<file path="src/rtl/chord_song_reader.sv">
// Song ROM sequencer: walks up to 32 words of the selected song and issues note/advance load strobes.
// state     | meaning
// IDLE      | waiting for play
// FETCH     | rom_addr presented for the current idx
// WAIT_ROM  | ROM read latency; word captured on exit
// DECODE    | end marker / advance / note dispatch
// LOAD_NOTE | waits for a free voice, then strobes (skipped for duration 0)
// LOAD_ADV  | unconditional advance strobe
// WAIT_ADV  | waits for the downstream advance timer to reach zero
// DONE      | song finished; a new song selection restarts
module chord_song_reader (
    input  logic        clk,
    input  logic        reset,
    input  logic        play,
    input  logic [1:0]  song,
    input  logic        note_done,
    input  logic        activate_done,
    output logic [6:0]  rom_addr,
    input  logic [15:0] rom_data,
    output logic [5:0]  note_to_load,
    output logic [5:0]  duration,
    output logic        load_new_note,
    output logic        activate,
    output logic        song_done
);

    typedef enum logic [2:0] {
        S_IDLE,
        S_FETCH,
        S_WAIT_ROM,
        S_DECODE,
        S_LOAD_NOTE,
        S_LOAD_ADV,
        S_WAIT_ADV,
        S_DONE
    } state_t;

    state_t      r_state;
    logic [4:0]  r_idx;
    logic [1:0]  r_song;
    logic [15:0] r_word;

    logic w_song_change;
    logic w_dur_zero;
    logic w_last;
    logic w_strobe_note;
    logic w_strobe_adv;

    assign w_song_change = play && (song != r_song) && (r_state != S_IDLE) && (r_state != S_DONE);
    assign w_dur_zero    = (r_word[8:3] == 6'd0);
    assign w_last        = (r_idx == 5'd31);

    // Strobes decode straight from the state register so an async reset removes them at once.
    assign w_strobe_note = play && !w_song_change && (r_state == S_LOAD_NOTE) && !w_dur_zero && note_done;
    assign w_strobe_adv  = play && !w_song_change && (r_state == S_LOAD_ADV);

    assign rom_addr      = {r_song, r_idx};
    assign note_to_load  = r_word[14:9];
    assign duration      = r_word[8:3];
    assign load_new_note = w_strobe_note || w_strobe_adv;
    assign activate      = w_strobe_adv;
    assign song_done     = (r_state == S_DONE);

    always_ff @(posedge clk or negedge reset) begin
        if (!reset) begin
            r_state <= S_IDLE;
            r_idx   <= 5'd0;
            r_song  <= 2'd0;
            r_word  <= 16'h0000;
        end else if (play) begin
            if (w_song_change) begin
                r_song  <= song;
                r_idx   <= 5'd0;
                r_state <= S_FETCH;
            end else begin
                unique case (r_state)
                    S_IDLE: begin
                        r_song  <= song;
                        r_idx   <= 5'd0;
                        r_state <= S_FETCH;
                    end
                    S_FETCH: r_state <= S_WAIT_ROM;
                    S_WAIT_ROM: begin
                        r_word  <= rom_data;
                        r_state <= S_DECODE;
                    end
                    S_DECODE: begin
                        if (r_word == 16'h0000)
                            r_state <= S_DONE;
                        else if (r_word[15])
                            r_state <= S_LOAD_ADV;
                        else
                            r_state <= S_LOAD_NOTE;
                    end
                    S_LOAD_NOTE: begin
                        if (w_dur_zero || note_done) begin
                            r_state <= w_last ? S_DONE : S_FETCH;
                            if (!w_last)
                                r_idx <= r_idx + 5'd1;
                        end
                    end
                    S_LOAD_ADV: r_state <= S_WAIT_ADV;
                    S_WAIT_ADV: begin
                        if (activate_done) begin
                            r_state <= w_last ? S_DONE : S_FETCH;
                            if (!w_last)
                                r_idx <= r_idx + 5'd1;
                        end
                    end
                    S_DONE: begin
                        if (song != r_song) begin
                            r_song  <= song;
                            r_idx   <= 5'd0;
                            r_state <= S_FETCH;
                        end
                    end
                    default: r_state <= S_IDLE;
                endcase
            end
        end
    end

endmodule

</file>
<file path="config.mk">
export PLATFORM = asap7
export DESIGN_NAME = chord_song_reader
export DESIGN_NICKNAME = d
export VERILOG_FILES = /design/src/rtl/chord_song_reader.sv
export SDC_FILE = /design/constraint.sdc
export NUM_CORES = 1
export LEC_CHECK = 0
export ABC_AREA = 1
export BUFFER_PORTS_ARGS = -buffer_cell BUFx4_ASAP7_75t_R
export CAP_MARGIN = 20
export CELL_PAD_IN_SITES_DETAIL_PLACEMENT = 0
export CELL_PAD_IN_SITES_GLOBAL_PLACEMENT = 2
export CORE_AREA = 2 2 13.4 9.1
export CORNER = BC
export DETAILED_ROUTE_END_ITERATION = 7
export DIE_AREA = 0 0 15.4 11.1
export GPL_TIMING_DRIVEN = 0
export HOLD_SLACK_MARGIN = 12.0
export PLACE_DENSITY = 0.82
export SLEW_MARGIN = 30
export SYNTH_ARGS = -nofsm -noshare
export SYNTH_HDL_FRONTEND = slang
export SYNTH_SLANG_ARGS = --single-unit
</file>
<file path="constraint.sdc">
# times in ps, capacitances in fF
create_clock -name clk -period 330 [get_ports clk]
set_input_delay 0 -clock clk [delete_from_list [all_inputs] [get_ports clk]]
set_output_delay 0 -clock clk [all_outputs]
set_load 5 [all_outputs]
</file>
<file path="asap7_excerpts/config.mk">
# Excerpt of asap7/config.mk
# The design's config.mk overrides what is set with ?=.
export DONT_USE_CELLS          = *x1p*_ASAP7* *xp*_ASAP7*
export DONT_USE_CELLS          += SDF* ICG*
export MIN_ROUTING_LAYER       ?= M2
export MIN_CLK_ROUTING_LAYER   ?= M4
export MAX_ROUTING_LAYER       ?= M7
</file>
<file path="asap7_excerpts/tech.lef">
# Excerpt of asap7/lef/asap7_tech_1x_201209.lef
LAYER M2
  TYPE ROUTING ;
  DIRECTION HORIZONTAL ;
  WIDTH 0.018 ;
  PITCH 0.045 0.036 ;
END M2
LAYER M3
  TYPE ROUTING ;
  DIRECTION VERTICAL ;
  PITCH 0.036 ;
  WIDTH 0.018 ;
END M3
LAYER M4
  TYPE ROUTING ;
  DIRECTION HORIZONTAL ;
  PITCH 0.048 ;
  WIDTH 0.024 ;
END M4
LAYER M5
  TYPE ROUTING ;
  DIRECTION VERTICAL ;
  PITCH 0.048 ;
  WIDTH 0.024 ;
END M5
LAYER M6
  TYPE ROUTING ;
  DIRECTION HORIZONTAL ;
  PITCH 0.064 ;
  WIDTH 0.032 ;
END M6
LAYER M7
  TYPE ROUTING ;
  DIRECTION VERTICAL ;
  PITCH 0.064 ;
  WIDTH 0.032 ;
  TYPE ROUTING ;
  DIRECTION VERTICAL ;
END M7
# Excerpt of asap7/lef/asap7sc7p5t_28_R_1x_220121a.lef
SITE asap7sc7p5t
  CLASS CORE ;
  SIZE 0.054 BY 0.270 ;
END asap7sc7p5t
</file>
<file path="asap7_excerpts/setRC.tcl">
# Excerpt of asap7/setRC.tcl
# kohm/um and fF/um, for estimates until the routed wires are extracted.
set_layer_rc -layer M2 -resistance 4.62311E-02 -capacitance 1.84542E-01
set_layer_rc -layer M3 -resistance 3.63251E-02 -capacitance 1.53955E-01
set_layer_rc -layer M4 -resistance 2.03083E-02 -capacitance 1.89434E-01
set_layer_rc -layer M5 -resistance 1.93005E-02 -capacitance 1.71593E-01
set_layer_rc -layer M6 -resistance 1.18619E-02 -capacitance 1.76146E-01
set_layer_rc -layer M7 -resistance 1.25311E-02 -capacitance 1.47030E-01
set_wire_rc -signal -resistance 3.23151E-02 -capacitance 1.73323E-01
set_wire_rc -clock -resistance 5.13971E-02 -capacitance 1.44549E-01
</file>
<file path="asap7_excerpts/cells.lib">
/* Parts of the Liberty data used for synthesis and timing (excerpt, values as in the source).
   Cells: for some kinds of gate, the type with the most total area after synthesis (run 1). Some
   cells of the worst setup path after layout (run 1) are included. Delay tables are given for some
   arcs of that path. Units and nominal conditions, the same in each file, are given once.
   Everything else is left out. */
/* asap7/lib/NLDM/asap7sc7p5t_INVBUF_RVT_FF_nldm_220122.lib.gz */
library (asap7sc7p5t_INVBUF_RVT_FF_nldm_211120) {
  delay_model : table_lookup;
  capacitive_load_unit (1,ff);
  leakage_power_unit : "1pW";
  time_unit : "1ps";
  voltage_unit : "1V";
  input_threshold_pct_fall : 50;
  input_threshold_pct_rise : 50;
  nom_temperature : 0;
  nom_voltage : 0.77;
  output_threshold_pct_fall : 50;
  output_threshold_pct_rise : 50;
  slew_lower_threshold_pct_fall : 10;
  slew_lower_threshold_pct_rise : 10;
  slew_upper_threshold_pct_fall : 90;
  slew_upper_threshold_pct_rise : 90;
  operating_conditions (PVT_0P77V_0C) {
    process : 1;
    temperature : 0;
    voltage : 0.77;
  }
  lu_table_template (delay_template_7x7_x1) {
    variable_1 : input_net_transition;
    variable_2 : total_output_net_capacitance;
  }
  cell (BUFx6f_ASAP7_75t_R) {
    area : 0.1458;
    pin (Y) {
      direction : output;
      function : "A";
      timing () {
        related_pin : "A";
        timing_sense : positive_unate;
        timing_type : combinational;
        cell_rise (delay_template_7x7_x1) {
          index_1 ("5, 10, 20, 40, 80, 160, 320");
          index_2 ("2.88, 5.76, 11.52, 23.04, 46.08, 92.16, 184.32");
          values ( \
            "11.1796, 12.8783, 15.8158, 21.211, 31.6714, 52.4367, 93.878", \
            "12.7552, 14.4453, 17.3573, 22.7503, 33.1754, 54.0266, 95.4381", \
            "15.2904, 17.0001, 19.9247, 25.3504, 35.7968, 56.5456, 97.9057", \
            "18.7636, 20.5212, 23.5191, 28.9429, 39.4394, 60.216, 101.649", \
            "23.2679, 25.1298, 28.2278, 33.6601, 44.03, 64.9119, 106.453", \
            "28.7549, 30.8306, 34.1025, 39.6278, 50.11, 70.8639, 112.367", \
            "34.8474, 37.2272, 40.9109, 46.8083, 57.3144, 77.7961, 119.399" \
          );
        }
      }
    }
    pin (A) {
      direction : input;
      capacitance : 1.33316;
      rise_capacitance : 1.33316;
      fall_capacitance : 1.32962;
    }
  }
}
/* asap7/lib/NLDM/asap7sc7p5t_OA_RVT_FF_nldm_211120.lib.gz */
library (asap7sc7p5t_OA_RVT_FF_nldm_211120) {
  cell (OAI21x1_ASAP7_75t_R) {
    area : 0.11664;
    leakage_power () {
      value : 91.5746;
    }
    pin (Y) {
      direction : output;
      function : "(!A1 * !A2) + (!B)";
    }
    pin (A1) {
      direction : input;
      capacitance : 1.23921;
      rise_capacitance : 1.23921;
      fall_capacitance : 1.22492;
    }
    pin (A2) {
      direction : input;
      capacitance : 1.07892;
      rise_capacitance : 1.07761;
      fall_capacitance : 1.07892;
    }
    pin (B) {
      direction : input;
      capacitance : 1.37889;
      rise_capacitance : 1.37827;
      fall_capacitance : 1.37889;
    }
  }
}
/* asap7/lib/NLDM/asap7sc7p5t_SIMPLE_RVT_FF_nldm_211120.lib.gz */
library (asap7sc7p5t_SIMPLE_RVT_FF_nldm_250407) {
  lu_table_template (delay_template_7x7) {
    variable_1 : input_net_transition;
    variable_2 : total_output_net_capacitance;
  }
  cell (NAND2x1_ASAP7_75t_R) {
    area : 0.08748;
    cell_leakage_power : 73.0228;
    leakage_power () {
      value : 73.0228;
    }
    pin (Y) {
      direction : output;
      function : "(!A) + (!B)";
      timing () {
        related_pin : "B";
        timing_sense : negative_unate;
        timing_type : combinational;
        cell_rise (delay_template_7x7) {
          index_1 ("5, 10, 20, 40, 80, 160, 320");
          index_2 ("0.72, 1.44, 2.88, 5.76, 11.52, 23.04, 46.08");
          values ( \
            "6.22961, 8.31209, 12.2772, 19.9626, 35.14, 65.3641, 125.764", \
            "7.80387, 9.91639, 13.8902, 21.6295, 36.8554, 67.1283, 127.512", \
            "10.0462, 12.84, 17.2648, 25.0184, 40.2995, 70.6058, 131.058", \
            "13.3297, 16.99, 22.7989, 31.8865, 47.2529, 77.6117, 138.115", \
            "18.2496, 23.0692, 30.6842, 42.7136, 61.0688, 91.7357, 152.261", \
            "25.8527, 32.0535, 42.1948, 58.0262, 82.2779, 119.461, 180.477", \
            "38.1517, 46.3585, 59.5284, 80.5217, 112.785, 161.697, 236.168" \
          );
        }
      }
    }
    pin (A) {
      direction : input;
      capacitance : 1.07898;
      rise_capacitance : 1.07898;
      fall_capacitance : 1.04531;
    }
    pin (B) {
      direction : input;
      capacitance : 1.08055;
      rise_capacitance : 1.07894;
      fall_capacitance : 1.08055;
    }
  }
  cell (NOR2x1_ASAP7_75t_R) {
    area : 0.08748;
    pin (Y) {
      direction : output;
      function : "(!A * !B)";
      timing () {
        related_pin : "B";
        timing_sense : negative_unate;
        timing_type : combinational;
        cell_fall (delay_template_7x7) {
          index_1 ("5, 10, 20, 40, 80, 160, 320");
          index_2 ("0.72, 1.44, 2.88, 5.76, 11.52, 23.04, 46.08");
          values ( \
            "5.76459, 7.58798, 11.061, 17.8188, 31.1867, 57.8425, 111.108", \
            "7.09374, 9.07232, 12.5792, 19.3799, 32.7821, 59.4597, 112.744", \
            "8.81029, 11.4265, 15.6103, 22.5113, 35.9617, 62.696, 115.993", \
            "11.1162, 14.5169, 20.0074, 28.5541, 42.3803, 69.1332, 122.453", \
            "14.1667, 18.6409, 25.8586, 37.1815, 54.4579, 82.1005, 135.469", \
            "18.2503, 24.149, 33.5791, 48.4299, 71.3225, 106.142, 161.47", \
            "23.5388, 31.4111, 43.8414, 63.4648, 93.5587, 139.744, 209.659" \
          );
        }
      }
    }
    pin (A) {
      direction : input;
      capacitance : 1.08944;
      rise_capacitance : 1.05275;
      fall_capacitance : 1.08944;
    }
    pin (B) {
      direction : input;
      capacitance : 1.10419;
      rise_capacitance : 1.10419;
      fall_capacitance : 1.10223;
    }
  }
}
/* asap7/lib/NLDM/asap7sc7p5t_SEQ_RVT_FF_nldm_220123.lib */
library (asap7sc7p5t_SEQ_RVT_FF_nldm_220123) {
  cell (DFFASRHQNx1_ASAP7_75t_R) {
    area : 0.37908;
    leakage_power () {
      value : 190.671;
    }
    pin (QN) {
      direction : output;
      function : "IQN";
    }
    pin (CLK) {
      direction : input;
      capacitance : 0.503152;
      rise_capacitance : 0.503152;
      fall_capacitance : 0.502958;
    }
    pin (D) {
      direction : input;
      capacitance : 0.623429;
      rise_capacitance : 0.623429;
      fall_capacitance : 0.620511;
    }
    pin (RESETN) {
      direction : input;
      capacitance : 0.802909;
      rise_capacitance : 0.802909;
      fall_capacitance : 0.800303;
    }
    pin (SETN) {
      direction : input;
      capacitance : 1.16446;
      rise_capacitance : 1.16211;
      fall_capacitance : 1.16446;
    }
    ff (IQN,IQNN) {
      clear : "!SETN";
      clocked_on : "CLK";
      next_state : "!D";
      preset : "!RESETN";
    }
  }
}
</file>
# Yosys cells after proc, flatten, opt, wreduce, memory -nomap -nowiden
# Index checks and enable logic that the tools add are counted.
totals:
  input_bits: 23
  register_bits: 26
  elab_cells: 58
op_classes:
  eq_ne: 13
  n_bitwise: 1
  muxes: 17
  reduce_logical: 22
  add_sub_neg: 1
op_table:
  columns: ["operator", "count"]
  rows:
  - ["$mux 5", 5]
  - ["$pmux 3 s8", 1]
  - ["$pmux 5 s4", 1]
  - ["$logic_not 16->1", 1]
  - ["$mux 3", 5]
  - ["$eq 3x3->1 const B", 4]
  - ["$logic_and 1x1->1", 8]
  - ["$eq 3x2->1 const B", 2]
  - ["$logic_not 6->1", 1]
  - ["$mux 2", 3]
  - ["$ne 3x3->1 const B", 2]
  - ["$reduce_and 3->1", 2]
  - ["$reduce_bool 3->1", 2]
  - ["$add 5x1->5 const B", 1]
  - ["$eq 5x5->1 const B", 1]
  - ["$reduce_and 5->1", 1]
  - ["$reduce_bool 5->1", 1]
  - ["$pmux 2 s2", 1]
  - ["$reduce_and 4->1", 1]
  - ["$eq 3x1->1 const B", 1]
  - ["$logic_not 3->1", 1]
  - ["$ne 3x1->1 const B", 1]
  - ["$ne 3x2->1 const B", 1]
  - ["$logic_not 1->1", 2]
  - ["other kinds (4)", 5]

# Longest topological paths before layout
# Gate-level depths: netlist (run 1).
logic_depth:
  ltp_word: 10
  mapped_depth: 10

# Least setup slack after synthesis (run 1)
# No wires, ideal clock.
synth_path:
  path_type: "register -> register"
  startpoint: "reg r_state[0]"
  endpoint: "reg r_state[1]"
  arrival_time_ps: 182.4
  path_stages_with_launch: 9
  t_required_ps: 314.7
  path_slack_ps: 132.3
  setup_time_ps: 15.3
  path_cell_list: "DFFASRHQNx1 > INVx3 > NOR2x1 > AND2x4 > INVx1 > OAI21x1 > OAI21x1 > NAND2x1 > OAI21x1"
synth_between:
  elab_chain_len: 5
  word_cells_on_any_way: 18
synth_lines:
  columns: ["item", "line", "source"]
  rows:
  - ["from (decl)", "38", "state_t r_state;"]
  - ["from (signal assigned)", "97", "r_state <= w_last ? S_DONE : S_FETCH;"]
  - ["from (signal assigned)", "105", "r_state <= w_last ? S_DONE : S_FETCH;"]
  - ["$reduce_bool 3->1", "49", "assign w_song_change = play && (song != r_song) && (r_state != S_IDLE) && (r_state != S_DONE);"]
  - ["$logic_and 1x1->1 (2 in a row)", "49", null]
  - ["$ne 3x2->1 (no line), or another cell as far along", null, null]
  - ["$reduce_and 4->1 (no line)", null, null]
# Parallel ways exist; a longest one is shown, timed or not.
# A chain may end at the register's enable or synchronous reset.

# Worst setup path after layout (run 1)
layout_path:
  startpoint: "reg r_state[0]"
  endpoint: "reg r_word[0]"
layout_between:
  elab_chain_len: 5
  word_cells_on_any_way: 7
layout_lines:
  columns: ["item", "line", "source"]
  rows:
  - ["$reduce_bool 3->1", "49", null]
  - ["$logic_and 1x1->1 (2 in a row)", "49", null]
  - ["$not 1->1 (no line)", null, null]
  - ["$reduce_and 3->1 (no line) *", null, null]
  - ["to (signal assigned)", "84", "r_word <= rom_data;"]
  - ["to (decl)", "41", "logic [15:0] r_word;"]
# Every way passes the cells marked *; elsewhere a longest branch is shown, timed or not.

# Use of the excerpt's cells after synthesis (run 1)
synth_cells_by_type:
  columns: ["cell", "count", "area_um2"]
  rows:
  - ["DFFASRHQNx1", 26, 9.856]
  - ["NAND2x1", 40, 3.499]
  - ["OAI21x1", 27, 3.149]
  - ["NOR2x1", 22, 1.925]
  - ["BUFx6f", 2, 0.292]
  - ["types not in the excerpt (23)", 112, 10.148]
  - ["all cells", 229, 28.868]

# Worst setup path after layout (run 1), arc by arc
# With extracted wires. A load is pins plus wire; the timer also models wire resistance, so a delay can differ from the table's value at that load.
layout_path_start:
  path_type: "register -> register"
  launch_clock_arrival_ps: 40.2
layout_path_arcs:
  columns: ["cell", "pins", "edges", "wire_delay_in_ps", "input_slew_ps", "load_cap_fF", "arc_delay_ps"]
  rows:
  - ["DFFASRHQNx1", "CLK->QN", "rise->fall", 0.0, 19.4, 7.88, 65.5]
  - ["NAND2x1", "B->Y", "fall->rise", 1.7, 53.7, 5.11, 33.2]
  - ["OAI21x1", "A2->Y", "rise->fall", 0.2, 43.2, 2.28, 14.8]
  - ["NOR2x2", "A->Y", "fall->rise", 0.2, 19.6, 3.54, 12.7]
  - ["NOR2x2", "B->Y", "rise->fall", 0.3, 21.1, 3.52, 12.4]
  - ["NAND2x2", "B->Y", "fall->rise", 0.7, 16.7, 4.80, 14.6]
  - ["BUFx6f", "A->Y", "rise->rise", 0.7, 21.8, 13.48, 20.2]
  - ["NOR2x1", "B->Y", "rise->fall", 0.7, 18.5, 0.65, 8.3]
  - ["BUFx2", "A->Y", "fall->fall", 0.0, 8.6, 1.22, 14.2]
  - ["NOR2x1", "A->Y", "fall->rise", 0.1, 6.4, 0.61, 6.9]
  - ["BUFx2", "A->Y", "rise->rise", 0.0, 7.4, 0.73, 12.4]
layout_path_end:
  arrival_time_ps: 260.1
  t_required_ps: 359.5
  path_slack_ps: 99.4

==> results of run 1 <==
[layer usage]
layer | global-route usage (%) | up-vias | share of wire (%)
M7 | 0 | - | 0
M6 | 0 | 0 | 0
M3 | 8.53 | 94 | 44
M1 | - | 952 | -
M2 | 10.9 | 1258 | 44
M4 | 1.45 | 32 | 6.0
M5 | 1.83 | 0 | 6.0
[cell type report]
cell class                      count  share of cell area (%)
Tie cell                           26                    2.74
Multi-Input combinational cell    142                    37.4
Timing Repair Buffer              117                    23.6
Inverter                           44                    4.98
Buffer                             16                    3.30
Clock buffer                        3                   0.737
Sequential cell                    26                    23.7
Tap cell                           50                    3.51
[registers in the layout, indices dropped and copies added (netlist names)]
register  count
r_idx         5
r_song        2
r_state       3
r_word       16
[metrics by stage]
step | utilization (%) | setup WS, ps | power (W) | hold WS [ps] | cell area [µm²]
after floorplan | - | 132 | 0.000625 | -16.9 | 30.0
after global placement | 46.9 | 117 | 0.000731 | 8.93 | 35.9
after detailed placement | 46.9 | 118 | 0.000731 | 9.11 | 35.9
after CTS | 54.3 | 100 | 0.000845 | 12.3 | 41.5
after global routing | 54.3 | 91.8 | 0.000874 | 13.9 | 41.5
final | 54.3 | 99.4 | 0.000840 | 13.5 | 41.5
[cells by family (layout without fill, tap and decap cells)]
family | Yosys count | after routing
compound gates | 38 | 38
buf+inv | 60 | 180
xor+xnor | 8 | 8
other cells | 1 | 26
flops | 26 | 26
simple gates | 96 | 96
[worst min-delay path, stage by stage]
cell	delay, ps
BUFx2	10
BUFx4	17
BUFx2	13
NOR2x1	6
BUFx2	13
NOR2x2	7
[power groups by stage]
| stage | Clock, W | Sequential, W | Combinational (W) |
|---|---|---|---|
| after global routing | 0.0000601 | 0.000228 | 0.000585 |
| after detailed placement | 0 | 0.000228 | 0.000504 |
| after floorplan | 0 | 0.000219 | 0.000406 |
| after global placement | 0 | 0.000227 | 0.000503 |
| final | 0.0000566 | 0.000224 | 0.000559 |
| after CTS | 0.0000583 | 0.000224 | 0.000562 |
[cells in the final DEF, fill, tap and decap left out, types with 5 or more instances in the layout]
master / n
BUFx2: 85
INVx1: 41
NOR2x1: 22
BUFx4: 47
NAND3x1: 7
OAI21x1: 27
DFFASRHQNx1: 26
AND2x2: 6
AOI21x1: 6
NOR3x1: 5
TIEHIx1: 26
XOR2x2: 5
NAND2x1: 40
[final timing paths]
check | from | end | slack (ps)
max | r_state[0]$_DFFE_PN0P_ | r_word[0]$_DFFE_PN0P_ | 99
max reg2reg | r_state[0]$_DFFE_PN0P_ | r_word[0]$_DFFE_PN0P_ | 99
min | rom_data[2] | r_word[2]$_DFFE_PN0P_ | 13
min reg2reg | r_idx[3]$_DFFE_PN0P_ | r_idx[3]$_DFFE_PN0P_ | 55
min in group asynchronous | reset | r_idx[1]$_DFFE_PN0P_ | 15
max in group asynchronous | reset | r_state[2]$_DFFE_PN0P_ | 290
==> results by group, run 1 <==
Outcome
  • Status: finished, final reports clean

Power
  • Net Sw Power: 0.000395 W
  • Clock power frac: 6.7%
  • Cell-internal power: 0.000445 W
  • Reg power frac: 26.7%
  • Gate power share: 66.6%
  • Power density cells: 20200 nW/µm²
  • IR drop worst, VDD: 4390 µV
  • Static Leak: 22.5 nW
  • Switching Fraction: 47.0%

Route
  • DRC: 0
  • Routed wl M3: 277 µm
  • DRT Wirelength: 633 µm
  • Vias/cell: 5.51
  • Vias: 2336
  • Total iterations of the first detailed-routing run: 2
  • Wire per inst: 1.49 µm
  • WL M2: 279 µm
  • WL M4: 38 µm
  • DRT antenna net count: 0
  • DRT iter0 DRCs: 40

Synthesis
  • Yosys reg bits: 26
  • Synth top area share: 34.1%
  • Leading cell types by count after synthesis: INVx1 (41), NAND2x1 (40), OAI21x1 (27)
  • Post-synthesis adder-cell area fraction: 0%
  • Synthesized cell area: 28.9 µm²
  • Largest family of logic cells by synthesized area: simple AND/OR/NAND/NOR gates
  • Count leader, synth: INVx1
  • Ys flop type: DFFASRHQNx1
  • Average size of a mapped cell: 0.126 µm²
  • Post-synthesis xor/xnor area fraction: 4.55%
  • Synth warnings: 1
  • Sequential share of the synthesized area: 34.1%
  • Post-synth ARST share: 100%
  • Post-synthesis compound-gate area fraction: 15.1%
  • Top post-synthesis cells by area: DFFASRHQNx1 (34%), NAND2x1 (12%), OAI21x1 (11%)
  • Simple-Gate Fraction of Synth Area: 34.1%
  • Instance count of the mapped netlist: 229
  • Most area-hungry cell type in the Yosys netlist: DFFASRHQNx1
  • Synth cell types: 28

Clock tree
  • Clock latency on the worst-skew pair: 42 ps
  • CTS root buf: BUFx4
  • Clock slew at reported path FFs: 19 ps
  • Setup Buffers After CTS: 0
  • TritonCTS Buffers: 3
  • CTS tree: built
  • CTS resizes: 0
  • CTS Hold Bufs: 73
  • Clock tree buffer depth: 2
  • CTS H-tree lvls: 1
  • Sink Count: 26

Final layout
  • Final cell count without fillers: 424
  • Multi-input gate area: 15.5 µm²
  • Diodes inserted: 0
  • Register area: 9.86 µm²
  • Share of layout cells above drive strength 1: 43.6%
  • Area Overhead vs Synth: 43.9%
  • Layout fillers: 428
  • NumNets Final: 399

STA
  • Layout Skew: 3.47 ps
  • Final hold vios: 0
  • Tcrit/Tclk final: 69.9%
  • Minimum clock period: 231 ps
  • Setup TNS Final: 0 ps
  • Peak Freq: 4340 MHz
  • Final count of pins violating max slew: 0
  • Final setup vio count: 0
  • Slew HR: 72.8%
  • Actual slew at the worst max-slew pin: 87.0 ps
  • RSZ-0062 raised after global routing: no

Floorplanning
  • Boundary Pins: 45
  • Rows: 25
  • Die Ht: 11.1 µm
  • Total core area: 76.5 µm²
  • Initial Utilization: 37.7%
  • Die W: 15.4 µm
  • Die area: 171 µm²

Critical path
  • CP arrival: 260 ps
  • Required @ worst endpoint: 359 ps
  • CP Depth: 10
  • Critical Path, Cell by Cell: NAND2x1, OAI21x1, NOR2x2, NOR2x2, NAND2x2, BUFx6f, NOR2x1, BUFx2, NOR2x1, BUFx2
  • Worst path slowest cell: DFFASRHQNx1
  • R2R cell count: 10
  • Crit path buf inv count: 3
  • Critical path's top delay family: simple AND/OR/NAND/NOR gates
  • Crit Path Class: reg -> reg
  • CP startpoint kind: flip-flop
  • Critical Path Sink Type: flip-flop
  • Max incr delay on CP: 65 ps
  • Crit Path Max Fanout: 10

Job
  • Total of max-cap violations: 0

Placement
  • PortBufs: 44
  • GP Congestion: 0.545
  • DPL Wire Length: 495 µm
  • Placed cell count: 348

Global routing
  • Largest net degree at the start of global routing: 27
  • Remaining global-route overflow: 0
  • Vias in the first global route: 2200
  • GRT Total Usage: 4.67%
  • First-pass GRT wire length: 1050 µm

Min path
  • Cells on Worst Hold Path: 6
  • Hold Path Class: in -> reg
(Power assumes the default switching activity.)
==> run 2, diff against run 1 <==
CORE_AREA = 2 2 13.7 9.3   (was 2 2 13.4 9.1)
DIE_AREA = 0 0 15.7 11.3   (was 0 0 15.4 11.1)
PLACE_DENSITY = 0.78   (was 0.82)
clock period = 230 ps   (was 330 ps; I/O delays follow)
==> run 2 against run 1 <==
  * Core utilization decreased by 2.6 points
  * Sequential share of layout area decreased by 0.30 points
  * Via count decreased by 1.3%
  * Non-clock buffer count increased by 3
==> results by group, run 2 (synthesis gave the netlist of run 1 again) <==
Critical path
  • FF-to-FF setup slack: 12 ps
  • R2R cell count: 10
  • CP arrival: 248 ps
  • Worst R2R Start: r_state[1]$_DFFE_PN0P_
  • CP startpoint: r_state[1]$_DFFE_PN0P_
  • Crit Path Max Fanout: 10
  • Reg-to-reg endpoint: r_word[6]$_DFFE_PN0P_
  • Required @ worst endpoint: 260 ps
  • Critical Path Sink Type: flip-flop
  • Crit Path Class: reg -> reg
  • CP startpoint kind: flip-flop
  • Worst Setup EP: r_word[6]$_DFFE_PN0P_

Floorplanning
  • Initial Utilization: 35.4%
  • Total core area: 81.5 µm²
  • Boundary Pins: 45
  • Die Ht: 11.3 µm
  • Die W: 15.7 µm
  • Die area: 177 µm²
  • Rows: 26

Final layout
  • Diodes inserted: 0
  • Commonest non-fill, non-tap cell in the layout: BUFx2
  • Max FFs per register: 16
  • Area Overhead vs Synth: 45.8%
  • Share of layout cells above drive strength 1: 44.2%
  • Layout fillers: 494
  • Final cell count without fillers: 430
  • Multi-input gate area: 15.5 µm²
  • NumNets Final: 402
  • Commonest non-fill, non-tap cells in the layout: BUFx2 (86), BUFx4 (47), INVx1 (41)
  • Largest Register: r_word
  • Registers with the most flip-flops: r_word x16, r_idx x5, r_state x3
  • Register area: 9.86 µm²

Placement
  • Placed cell count: 350
  • PortBufs: 44
  • GP Congestion: 0.550
  • DPL Wire Length: 499 µm

STA
  • Peak Freq: 4580 MHz
  • Final setup vio count: 0
  • Slew HR: 70.4%
  • Minimum clock period: 218 ps
  • RSZ-0062 raised after global routing: no
  • Layout Skew: 2.76 ps
  • Tcrit/Tclk final: 94.9%
  • Setup TNS Final: 0 ps
  • Final count of pins violating max slew: 0
  • Actual slew at the worst max-slew pin: 94.6 ps
  • Final hold vios: 0

Outcome
  • Status: finished, final reports clean

Route
  • DRC: 0
  • Total iterations of the first detailed-routing run: 2
  • Routed wl M3: 266 µm
  • Vias: 2306
  • DRT Wirelength: 632 µm
  • DRT iter0 DRCs: 35
  • Vias/cell: 5.36
  • WL M2: 288 µm
  • DRT antenna net count: 0
  • Wire per inst: 1.47 µm
  • WL M4: 47 µm

Clock tree
  • CTS tree: built
  • Clock slew at reported path FFs: 22 ps
  • CTS H-tree lvls: 1
  • Clock tree buffer depth: 2
  • TritonCTS Buffers: 3
  • Clock latency on the worst-skew pair: 42 ps
  • CTS root buf: BUFx4
  • Sink Count: 26

Global routing
  • Vias in the first global route: 2195
  • Largest net degree at the start of global routing: 27
  • First-pass GRT wire length: 1030 µm
  • GRT Total Usage: 4.53%
  • Remaining global-route overflow: 0

Min path
  • Hold Path Class: in -> reg

Power
  • IR drop worst, VDD: 5580 µV
  • Power density cells: 29300 nW/µm²
  • Static Leak: 22.9 nW

Job
  • Total of max-cap violations: 0
run 2: metrics by stage:
step / setup slack (ps) / total power [W] / utilization [%] / hold slack, ps / cell area [µm²]
final: 11.7 / 0.00123 / 51.6 / 13.5 / 42.1
after global routing: 3.07 / 0.00129 / 51.6 / 14.1 / 42.1
after CTS: 5.93 / 0.00123 / 51.3 / 13.5 / 41.8
after detailed placement: 16.8 / 0.00105 / 44.1 / 9.39 / 36.0
after global placement: 18.3 / 0.00105 / 44.1 / 8.96 / 36.0
after floorplan: 32.3 / 0.000896 / - / -16.9 / 30.0
run 2: cell type report:
| cell class | instances | area share (%) |
|---|---|---|
| Buffer | 16 | 3.26 |
| Clock buffer | 4 | 1.14 |
| Inverter | 44 | 4.92 |
| Multi-Input combinational cell | 142 | 36.9 |
| Sequential cell | 26 | 23.4 |
| Tap cell | 52 | 3.60 |
| Tie cell | 26 | 2.70 |
| Timing Repair Buffer | 120 | 24.0 |
run 2: per-layer routing:
layer	global-route usage, %	vias to the layer above	share of wire (%)
M2	10.9	1219	46
M4	1.91	29	7.4
M1	-	957	-
M7	0	-	0
M3	8.08	101	42
M6	0	0	0
M5	1.17	0	4.6
run 2: worst max-delay path, cell delays in order (launching register included):
cell and delay (ps):
DFFASRHQNx1 59, NOR2x2 17, NAND2x2 16, OAI21x1 14
NOR2x2 13, NOR2x2 13, NAND2x2 15, BUFx4f 22
NAND2x1 11, OAI21x1 6, BUFx2 14
run 2: repair_timing:
item / in CTS / in global routing
setup buffers: 0 / 2
resized for setup: 0 / 0
endpoints found under the hold margin: 44 / 0
endpoints found under the setup margin: 0 / 6
hold buffers: 74 / 0
run 2: how the worst min path moves through the flow:
stage               startpoint                    end  cells past startpoint
CTS                       play   r_idx[2]$_DFFE_PN0P_                      5
floorplan                reset   r_idx[0]$_DFFE_PN0P_                      0
finish                    play   r_idx[1]$_DFFE_PN0P_                      5
global placement         reset   r_idx[1]$_DFFE_PN0P_                      1
detailed placement       reset   r_idx[1]$_DFFE_PN0P_                      1
global route           song[0]  r_song[0]$_DFFE_PN0P_                      5
run 2: where the power goes:
part / switching (W) / internal (W) / total (W)
sequential: 0.0000659 / 0.000246 / 0.000311
combinational: 0.000451 / 0.000368 / 0.000819
clock: 0.0000528 / 0.0000511 / 0.000104
total: 0.000570 / 0.000664 / 0.00123
